### src/rtl/serial_addsub_ctrl_pkg.sv
// Shared encodings for the bit-serial add/subtract controller.
// State and op codes live here so the controller and bit cell agree.
package serial_addsub_ctrl_pkg;

   typedef enum logic [1:0] {
      IDLE = 2'd0,
      RUN  = 2'd1,
      DONE = 2'd2
   } state_t;

   localparam logic OP_ADD = 1'b0;
   localparam logic OP_SUB = 1'b1;

endpackage

### src/rtl/serial_addsub_ctrl_if.sv
// Request/response bundle between a requester and serial_addsub_ctrl.
// The master drives the operands and start; the slave returns status and result.
interface serial_addsub_ctrl_if #(parameter int WIDTH = 8);

   logic             start;
   logic             op;
   logic [WIDTH-1:0] a;
   logic [WIDTH-1:0] b;
   logic             busy;
   logic             done;
   logic [WIDTH-1:0] result;
   logic             cout;

   modport master (output start, op, a, b, input busy, done, result, cout);
   modport slave  (input start, op, a, b, output busy, done, result, cout);

endinterface

### src/rtl/fa_fs_using_demux.sv
// 1-bit full adder / full subtractor built from a 1x8 demux of {a,b,c}.
// Each output is an OR of the demux lines whose minterms make it true.
module fa_fs_using_demux
   import serial_addsub_ctrl_pkg::*;
(
   input  logic a,
   input  logic b,
   input  logic c,
   input  logic op,
   output logic s,
   output logic co
);

   logic [2:0] sel;
   logic [7:0] y;

   assign sel = {a, b, c};

   always_comb begin
      y      = '0;
      y[sel] = 1'b1;
   end

   // Sum and difference share the odd-parity minterms.
   assign s  = y[1] | y[2] | y[4] | y[7];
   assign co = (op == OP_SUB) ? (y[1] | y[2] | y[3] | y[7])
                              : (y[3] | y[5] | y[6] | y[7]);

endmodule

### src/rtl/serial_addsub_ctrl.sv
// Bit-serial add/subtract controller: one bit per clock, LSB first,
// through a single shared full adder/subtractor cell.
module serial_addsub_ctrl
   import serial_addsub_ctrl_pkg::*;
#(
   parameter int WIDTH = 8
) (
   input  logic               clk,
   input  logic               rst,
   serial_addsub_ctrl_if.slave bus
);

   localparam int            CW   = $clog2(WIDTH) + 1;
   localparam logic [CW-1:0] LAST = CW'(WIDTH - 1);

   state_t           state, nxt;
   logic [WIDTH-1:0] a_sr, b_sr, res_r;
   logic             op_r, c_r, cout_r;
   logic [CW-1:0]    cnt;
   logic             s, co;
   logic             accept;
   logic             last_bit;

   assign accept   = bus.start && (state != RUN);
   assign last_bit = (cnt == LAST);

   fa_fs_using_demux u_cell (
      .a  (a_sr[0]),
      .b  (b_sr[0]),
      .c  (c_r),
      .op (op_r),
      .s  (s),
      .co (co)
   );

   always_ff @(posedge clk or posedge rst) begin
      if (rst) state <= IDLE;
      else     state <= nxt;
   end

   always_comb begin
      nxt      = state;
      bus.busy = 1'b0;
      bus.done = 1'b0;
      case (state)
         IDLE: if (bus.start) nxt = RUN;
         RUN: begin
            bus.busy = 1'b1;
            if (last_bit) nxt = DONE;
         end
         DONE: begin
            bus.done = 1'b1;
            nxt      = bus.start ? RUN : IDLE;
         end
         default: nxt = IDLE;
      endcase
   end

   // Result shifts in from the MSB end so bit 0 lands at [0] after WIDTH steps.
   always_ff @(posedge clk or posedge rst) begin
      if (rst) begin
         a_sr   <= '0;
         b_sr   <= '0;
         res_r  <= '0;
         op_r   <= OP_ADD;
         c_r    <= 1'b0;
         cout_r <= 1'b0;
         cnt    <= '0;
      end else if (accept) begin
         a_sr <= bus.a;
         b_sr <= bus.b;
         op_r <= bus.op;
         c_r  <= 1'b0;
         cnt  <= '0;
      end else if (state == RUN) begin
         a_sr  <= {1'b0, a_sr[WIDTH-1:1]};
         b_sr  <= {1'b0, b_sr[WIDTH-1:1]};
         res_r <= {s, res_r[WIDTH-1:1]};
         c_r   <= co;
         cnt   <= cnt + CW'(1);
         if (last_bit) cout_r <= co;
      end
   end

   assign bus.result = res_r;
   assign bus.cout   = cout_r;

endmodule

### src/flat_wrapper.sv
// flat-port wrapper written by rule: the top's interface ports become plain ports
module serial_addsub_ctrl_flat import serial_addsub_ctrl_pkg::*;
#(
   parameter int WIDTH = 8
)
  (clk, rst, bus_start, bus_op, bus_a, bus_b, bus_busy, bus_done, bus_result, bus_cout);
  serial_addsub_ctrl_if #(.WIDTH(WIDTH)) bus_i ();
  input  logic clk;
  input  logic rst;
  input wire logic [$bits(bus_i.start)-1:0] bus_start;
  input wire logic [$bits(bus_i.op)-1:0] bus_op;
  input wire logic [$bits(bus_i.a)-1:0] bus_a;
  input wire logic [$bits(bus_i.b)-1:0] bus_b;
  output wire logic [$bits(bus_i.busy)-1:0] bus_busy;
  output wire logic [$bits(bus_i.done)-1:0] bus_done;
  output wire logic [$bits(bus_i.result)-1:0] bus_result;
  output wire logic [$bits(bus_i.cout)-1:0] bus_cout;
  assign bus_i.start = bus_start;
  assign bus_i.op = bus_op;
  assign bus_i.a = bus_a;
  assign bus_i.b = bus_b;
  assign bus_busy = bus_i.busy;
  assign bus_done = bus_i.done;
  assign bus_result = bus_i.result;
  assign bus_cout = bus_i.cout;
  serial_addsub_ctrl #(.WIDTH(WIDTH)) u_core (.clk(clk), .rst(rst), .bus(bus_i));
endmodule
### config.mk
export PLATFORM = asap7
export DESIGN_NAME = serial_addsub_ctrl_flat
export DESIGN_NICKNAME = d
export VERILOG_FILES = /design/src/rtl/serial_addsub_ctrl_pkg.sv /design/src/rtl/serial_addsub_ctrl_if.sv /design/src/rtl/fa_fs_using_demux.sv /design/src/rtl/serial_addsub_ctrl.sv /design/src/flat_wrapper.sv
export SDC_FILE = /design/constraint.sdc
export NUM_CORES = 1
export LEC_CHECK = 0
export BUFFER_PORTS_ARGS = -buffer_cell BUFx2_ASAP7_75t_R
export CORE_ASPECT_RATIO = 0.9
export CORE_MARGIN = 1.5
export CORE_UTILIZATION = 45
export CORNER = BC
export CTS_BUF_LIST = BUFx4_ASAP7_75t_R
export DETAILED_ROUTE_END_ITERATION = 10
export GPL_ROUTABILITY_DRIVEN = 0
export PLACE_DENSITY = 0.74
export SYNTH_ARGS = -nofsm -noshare
export SYNTH_HDL_FRONTEND = slang
export SYNTH_SLANG_ARGS = --single-unit
### constraint.sdc
# times in ps, capacitances in fF
create_clock -name clk -period 140 [get_ports clk]
set_clock_uncertainty 5 [all_clocks]
set_input_delay 21 -clock clk [delete_from_list [all_inputs] [get_ports clk]]
set_output_delay 21 -clock clk [all_outputs]
set_load 2 [all_outputs]
After elaboration in Yosys (flattened, before gate mapping). Index checks and enable logic that the tools add are counted.

Bits in registers: 33. Logic and storage cells: 50. Output and inout port bits: 11. Input port bits: 20.

Add/sub/neg operators: 1. Multiplexer cells: 17. Magnitude comparators: 2. Bitwise gates (word level): 9. Reduce and logical (&&, ||, !) cells: 7. Eq/ne operators: 6.

Operator list (number): $mux W8 (4); $mux W4 (2); $or A1 B1 Y1 (8); $mux W1 (7); $pmux W2 S3 (1); $add A4 B1 Y4 const B (1); $eq A4 B3 Y1 const B (1); $lt A3 B4 Y1 const B (1); $mux W2 (2); $ne A2 B1 Y1 const B (2); $reduce_and A2 Y1 (2); $demux W1 S3 (1); $ge A3 B1 Y1 const B (1); $reduce_and A3 Y1 (1); $eq A2 B1 Y1 const B (1); $eq A2 B2 Y1 const B (1); $logic_and A1 B1 Y1 (2); $logic_not A2 Y1 (1); $ne A2 B2 Y1 const B (1); $reduce_bool A2 Y1 (1); $not A1 Y1 (1).

Depth between registers and ports, before layout. Gate-level depths: netlist (run 1).

Depth after elaboration: 10. Gate-level depth with buffers: 5. Gate-level depth less buffers: 4.

By module. Synthesis (run 1) repeated with hierarchy kept, for this count alone.

Cell total of the unflattened synthesis: 173. Area total of the unflattened synthesis: 26.200 sq um.

By module, submodules not included: serial_addsub_ctrl (cells each 169, times used 1, area an instance 25.544 sq um); fa_fs_using_demux (cells each 4, times used 1, area an instance 0.656 sq um).

Worst setup path after synthesis (run 1). OpenSTA, ideal clock, no wires.

Path type: flip-flop to flip-flop. Start: register u_core.state[0]. End: register u_core.cnt[1]. Library setup time: 14.7 ps. Arrival time: 135.5 ps. Data required time: 120.3 ps. Stages on the path, launching flop included: 5. Slack: -15.3 ps. Clock period less this slack: 155.3 ps. Buffers on the path: 1. Cell sequence: DFFASRHQNx1 > INVx2 > BUFx2 > AND3x1 > OA31x2.

Longest elaborated chain between the ends: 3. Elaborated cells between the ends (all ways): 5. Classes of those cells: eq/ne: 2; mux: 1; reduce/logical: 2.

RTL lines: from (decl) (RTL line serial_addsub_ctrl.sv:16) `state_t state, nxt;`; from (signal assigned) (RTL line serial_addsub_ctrl.sv:38) `else state <= nxt;`; $ne A2 B1 Y1 (RTL line serial_addsub_ctrl.sv:24) `assign accept = bus.start && (state != RUN);`; $logic_and A1 B1 Y1 (RTL line serial_addsub_ctrl.sv:24); $mux W4 or $reduce_bool A2 Y1 (tied branches); to (signal assigned) (RTL line serial_addsub_ctrl.sv:80) `cnt <= cnt + CW'(1);`; to (decl) (RTL line serial_addsub_ctrl.sv:19) `logic [CW-1:0] cnt;`.

Parallel ways exist; a longest one is shown, timed or not. A chain may end at the register's enable or synchronous reset.

Worst setup path in the final report (run 1).
Start: register u_core.state[1]. End: output port bus_done.

Longest elaborated chain between the ends: 2.

RTL lines: $eq A2 B2 Y1 (RTL line serial_addsub_ctrl.sv:45) `case (state)`; $mux W1 (RTL line serial_addsub_ctrl.sv:45); to (decl) (RTL line flat_wrapper.sv:15) `output wire logic [$bits(bus_i.done)-1:0] bus_done;`.

No other way between the ends.

==> key figures, run 1 <==
Detailed routing
  • Vias: 1934
  • Vias/cell: 6.10
  • Antenna-violating nets left: 0
  • Overall routed net length: 515 um
  • Number of iterations in the first detailed-routing pass: 5
  • Post-DR wirelength/cell: 1.62 um
  • DR DRC count: 0
  • DR iter-0 viols: 66

Finish
  • Final Non-Filler Cells: 317
  • Syn-to-layout area delta: 34.2%
  • Layout Nets: 284
  • Final instance area: 35.1 um^2
  • Fillers: 295
  • Commonest non-fill, non-tap cell in the layout: BUFx2
  • Most frequent cells in the layout: BUFx2 (34), DFFASRHQNx1 (33), TIEHIx1 (33)
  • ANT cells: 0
  • Share of layout cells above drive strength 1: 0.434

Pwr
  • Leak pwr: 17.3 nW
  • Tot Pwr: 2.29 mW
  • Worst vdd ir: 13.0 mV
  • Power Density: 65400 nW/um^2

Global route
  • First-pass GRT wire length: 828 um
  • Global route overflow: 0
  • Total track usage: 0.0579
  • Largest net degree at the start of global routing: 34
  • Vias in the first global route: 1690

Critical path
  • CP max FO: 3
  • Reg2reg start: u_core.state[1]
  • Reg2reg end: u_core.cnt[1]
  • WS Path Type: reg -> out
  • Critical Path End: bus_done
  • Reg2Reg Setup Slack: -16 ps
  • Cell Chain, Critical Path: BUFx3, INVx4, AND2x4, BUFx6f
  • WP data arrival: 139 ps
  • CP startpoint kind: flop
  • CP max stage delay: 49 ps
  • Worst EP required: 114 ps
  • Slowest CP cell: DFFASRHQNx1
  • Crit end category: primary output
  • Crit path launch: u_core.state[1]
  • R2R cell count: 5

Logic synthesis
  • Sequential fraction of the synthesis area: 0.479
  • Post-Syn Area: 26.1 um^2
  • Synth Instances: 175
  • Yosys top cell by area: DFFASRHQNx1
  • Ys flop type: DFFASRHQNx1
  • Post-synth top area share: 0.479
  • Post-synth ARST share: 1.00
  • Flops & latches, synth: 33
  • Netlist cell types: 29
  • Area contributors post-synth: DFFASRHQNx1 (48%), OA21x2 (9.0%), AO221x1 (7.8%)
  • Avg Inst Size Synth: 0.149 um^2
  • YS warnings: 1

STA
  • Min Tclk post-route: 165 ps
  • Worst Setup Slack, final: -25.1 ps
  • Max Fclk: 6060 MHz
  • Slew Viols, Final: 0
  • Headroom to the max-slew limit: 0.771
  • Worst-Margin Slew: 73.3 ps
  • Final period utilization: 1.18
  • Setup violators final: 34
  • Setup_tns: -304 ps
  • Final hold vios: 1
  • Hold_ws: -0.107 ps
  • Unrepaired setup endpoints after global routing: true

Floorplan
  • Rows: 26
  • # IOs: 31
  • Die W: 11.0 um
  • Core ar.: 56.1 um^2
  • Starting Density: 0.465
  • DIE AREA: 113 um^2
  • Die Ht: 10.2 um

Clock tree
  • Clk sinks: 33
  • TritonCTS buffer count: 5
  • Clock-pin slew on the worst setup and hold paths: 15 ps
  • Worst-Skew Late Latency: 40 ps
  • Clock buffer depth: 2
  • Root buffer cell: BUFx4
  • CTS H-tree depth: 2
  • TritonCTS clock tree: done

Place
  • Count of input and output buffers: 30
  • Area post-placement: 31.9 um^2
  • Final HPWL DP: 353 um
  • Placed insts: 293

Job
  • Max-cap violation count: 0

Outcome
  • Status: finished with violations
  • Failing checks: negative hold slack, negative setup slack

Min path
  • Hold crit path type: in -> async
worst min-delay path by stage:
stage | from | end | slack [ps] | cells past startpoint
6_report | rst | u_core.a_sr[2] | -0.1 | 3
5_1_grt | bus_a[2] | u_core.a_sr[2] | 0.03 | 3
4_1_cts | bus_b[6] | u_core.b_sr[6] | 0.1 | 3
3_5_place_dp | u_core.op_r | u_core.op_r | 37 | 1
3_3_place_gp | u_core.op_r | u_core.op_r | 36 | 1
2_1_floorplan | bus_a[7] | u_core.a_sr[7] | 26 | 1
cell families (layout without fill, tap and decap cells):
| logic type | after synthesis | in the layout | share of synthesized area |
|---|---|---|---|
| buf+inv | 47 | 105 | 0.0983 |
| xor+xnor | 3 | 3 | 0.0184 |
| compound gates | 58 | 58 | 0.285 |
| other cells | 1 | 33 | 0.00168 |
| fa+ha+maj | 1 | 1 | 0.00503 |
| flops | 33 | 33 | 0.479 |
| simple gates | 32 | 32 | 0.113 |
where the power goes:
group | internal [mW] | switching (mW) | total, mW
Clock | 0.136 | 0.113 | 0.248
Combinational | 0.766 | 0.553 | 1.32
Sequential | 0.613 | 0.111 | 0.725
cells in the mapped netlist, types with 2 or more instances:
master	n
AND3x1	3
AO21x1	5
AO221x1	14
AO31x2	3
BUFx2	10
BUFx3	2
DFFASRHQNx1	33
INVx1	32
INVx2	2
NAND2x1	2
NOR2x1	15
OA211x2	5
OA21x2	23
OA31x2	3
OR3x1	8
XNOR2x2	2
sequential cells by signal, indices dropped and copies added (netlist names):
name	count
u_core.bus.result	8
u_core.c_r	1
u_core.a_sr	8
u_core.state	2
u_core.cnt	4
u_core.op_r	1
u_core.b_sr	8
u_core.bus.cout	1
through the flow:
step | util | setup WS [ps]
4_1_cts | 0.619 | -26.1
6_report | 0.625 | -25.1
2_1_floorplan | - | -5.31
5_1_grt | 0.625 | -30.3
3_3_place_gp | 0.569 | -1.48
3_5_place_dp | 0.569 | -2.23
critical path, delay by kind of cell, from the launching register on:
kind                   cells  cell delay, ps
buffers and inverters      3              36
flip-flops                 1              49
AND/OR/NAND/NOR            1              13
area by class of cell:
class                      count  area (um^2)  area share
tie                           33         1.44      0.0412
tap                           52         1.52      0.0433
clock buffer                   8        0.816      0.0233
multi-input combinational     94         11.1       0.315
inverter                      34         1.59      0.0453
sequential                    33         12.5       0.357
timing repair buffer          63         6.12       0.175
timing repair:
item	4_1_cts	5_1_grt
pin swaps	1	5
gates cloned	4	0
hold endpoints to repair	3	3
endpoints found under the setup margin	22	36
setup buffers	6	1
gates resized for setup	24	4
hold buffers	3	3
routing by layer:
| layer | wire length [um] | vias to the layer above | GRT usage | share of wire |
|---|---|---|---|---|
| M4 | 56 | 22 | 0.0265 | 0.11 |
| M1 | - | 737 | - | - |
| M3 | 237 | 129 | 0.106 | 0.46 |
| M6 | 0 | 0 | 0 | 0 |
| M7 | 0 | - | 0 | 0 |
| M5 | 23 | 0 | 0.0198 | 0.045 |
| M2 | 197 | 1046 | 0.132 | 0.38 |
(Power assumes the default switching activity.)
==> run 2, diff against run 1 <==
- PLACE_DENSITY: 0.74 -> 0.69
==> run 2 against run 1 <==
The flow finishes with violations (negative setup slack); global-route usage increased by 0.42 points; routed wire length up 7.2%; utilization is 3.8 points higher; register-to-register slack is essentially flat; critical path type unchanged; final area grew 6.1%.
==> key figures, run 2 (synthesis gave the netlist of run 1 again) <==
Outcome
  • Status: finished with violations
  • Failing checks: negative setup slack

Clock tree
  • Clk sinks: 33 (unchanged)
  • Worst-Skew Late Latency: 40 ps (about the same)
  • TritonCTS buffer count: 5 (unchanged)
  • Root buffer cell: BUFx4
  • Clock-pin slew on the worst setup and hold paths: 15 ps (about the same)
  • CTS H-tree depth: 2 (unchanged)
  • TritonCTS clock tree: done
  • Clock buffer depth: 2 (unchanged)

Finish
  • Syn-to-layout area delta: 42.4%
  • Fillers: 286 (-3.1%)
  • Layout Nets: 303 (+6.7%)
  • Commonest non-fill, non-tap cell in the layout: BUFx2
  • Final Non-Filler Cells: 336 (+6.0%)
  • Share of layout cells above drive strength 1: 0.475 (+0.0414)
  • Most frequent cells in the layout: BUFx2 (42), DFFASRHQNx1 (33), TIEHIx1 (33)
  • ANT cells: 0 (unchanged)

Pwr
  • Leak pwr: 19.3 nW (+12%)
  • Power Density: 64400 nW/um^2 (-1.5%)
  • Worst vdd ir: 13.8 mV (+6.3%)
  • Tot Pwr: 2.40 mW (+4.5%)

STA
  • Setup violators final: 27 (-21%)
  • Slew Viols, Final: 0 (unchanged)
  • Headroom to the max-slew limit: 0.760 (-0.0108)
  • Unrepaired setup endpoints after global routing: true
  • Worst-Margin Slew: 76.8 ps (+3.46 ps)
  • Final period utilization: 1.16 (-0.0232)
  • Final hold vios: 0 (-1)
  • Setup_tns: -322 ps (-18.3 ps)
  • Hold_ws: 0.0127 ps (+0.120 ps)
  • Worst Setup Slack, final: -21.9 ps (+3.25 ps)
  • Max Fclk: 6180 MHz (+2.0%)
  • Min Tclk post-route: 162 ps (-3.25 ps)

Critical path
  • Worst EP required: 114 ps (about the same)
  • Reg2reg start: u_core.state[0]
  • Reg2Reg Setup Slack: -16 ps (about the same)
  • Family with the most delay on the worst path: flip-flops
  • Worst path bufs/invs: 3 (unchanged)
  • CP max stage delay: 50 ps (about the same)
  • CP max FO: 2 (-1)
  • Slowest CP cell: DFFASRHQNx1
  • Crit end category: primary output
  • Reg2reg end: u_core.a_sr[7]
  • CP startpoint kind: flop
  • R2R cell count: 6 (+1)
  • WS Path Type: reg -> out
  • Cell Chain, Critical Path: INVx2, NAND2x2, INVx3, BUFx6f
  • Critical Path Stages: 4 (unchanged)
  • WP data arrival: 136 ps (-3 ps)

Floorplan
  • Die Ht: 10.2 um (unchanged)
  • Core ar.: 56.1 um^2 (unchanged)
  • Starting Density: 0.465 (unchanged)
  • DIE AREA: 113 um^2 (unchanged)
  • Rows: 26 (unchanged)
  • Die W: 11.0 um (unchanged)
  • # IOs: 31 (unchanged)

Global route
  • Largest net degree at the start of global routing: 34 (unchanged)
  • Total track usage: 0.0621 (+0.00417)
  • Global route overflow: 0 (unchanged)
  • Vias in the first global route: 1928 (+14%)
  • First-pass GRT wire length: 881 um (+6.4%)

Place
  • Count of input and output buffers: 30 (unchanged)
  • Placed insts: 298 (+1.7%)
  • Final HPWL DP: 385 um (+9.0%)

Detailed routing
  • Post-DR wirelength/cell: 1.64 um (+1.1%)
  • Number of iterations in the first detailed-routing pass: 4 (-1)
  • Antenna-violating nets left: 0 (unchanged)
  • DR DRC count: 0 (unchanged)
  • Vias/cell: 6.15 (+0.83%)
  • Vias: 2067 (+6.9%)
  • DR iter-0 viols: 87 (+32%)
  • Overall routed net length: 552 um (+7.2%)

Job
  • Max-cap violation count: 0 (unchanged)

Min path
  • Hold crit path type: in -> async
run 2: worst max-delay path by stage:
stage	startpoint	endpoint	slack, ps
final	u_core.state[0]	bus_busy	-22
after global routing	u_core.state[0]	bus_busy	-27
after CTS	u_core.state[1]	bus_busy	-20
after detailed placement	u_core.state[0]	u_core.cnt[1]	-1
after global placement	u_core.state[0]	u_core.cnt[1]	2
after floorplan	u_core.state[0]	u_core.cnt[1]	-5
run 2: stage by stage:
stage	worst slack, ps	utilization	cell area (um^2)
6_report	-21.9	0.663	37.2
5_1_grt	-26.9	0.663	37.2
4_1_cts	-19.9	0.634	35.6
3_5_place_dp	-1.26	0.581	32.6
3_3_place_gp	1.59	0.581	32.6
2_1_floorplan	-5.31	-	27.7
run 2: layer usage:
metal  share of wire  wire, um  track usage
M7                 0         0            0
M5             0.051        28       0.0258
M6                 0         0            0
M2              0.37       203        0.129
M3              0.50       278        0.128
M4             0.076        42       0.0194
run 2: timing repair:
item / CTS / global route
pin swaps: 3 / 14
setup endpoints to repair: 13 / 34
setup buffers: 7 / 5
hold buffers: 12 / 4
hold endpoints to repair: 12 / 4
cloned: 1 / 2
gates resized for setup: 19 / 25
run 2: final cells by class:
cell class	instances	area [um^2]	area share
flip-flops and latches	33	12.5	0.336
tie cells	33	1.44	0.0388
clock buffers	8	0.816	0.0220
well taps	52	1.52	0.0408
repair buffers	82	8.11	0.218
inverters	34	1.62	0.0435
multi-input cells	94	11.2	0.300
run 2: worst reg2reg max path, stage by stage (launching register included):
cell         delay (ps)
DFFASRHQNx1          49
INVx2                13
NAND2x2              13
BUFx3                15
BUFx6f               13
BUFx6f               15
OA211x2              20
run 2: power by group:
group	switching, mW	total [mW]	internal [mW]	leakage [nW]
Sequential	0.110	0.723	0.614	3.92
Clock	0.114	0.249	0.136	0.609
Combinational	0.582	1.42	0.841	14.8
Total	0.805	2.40	1.59	19.3
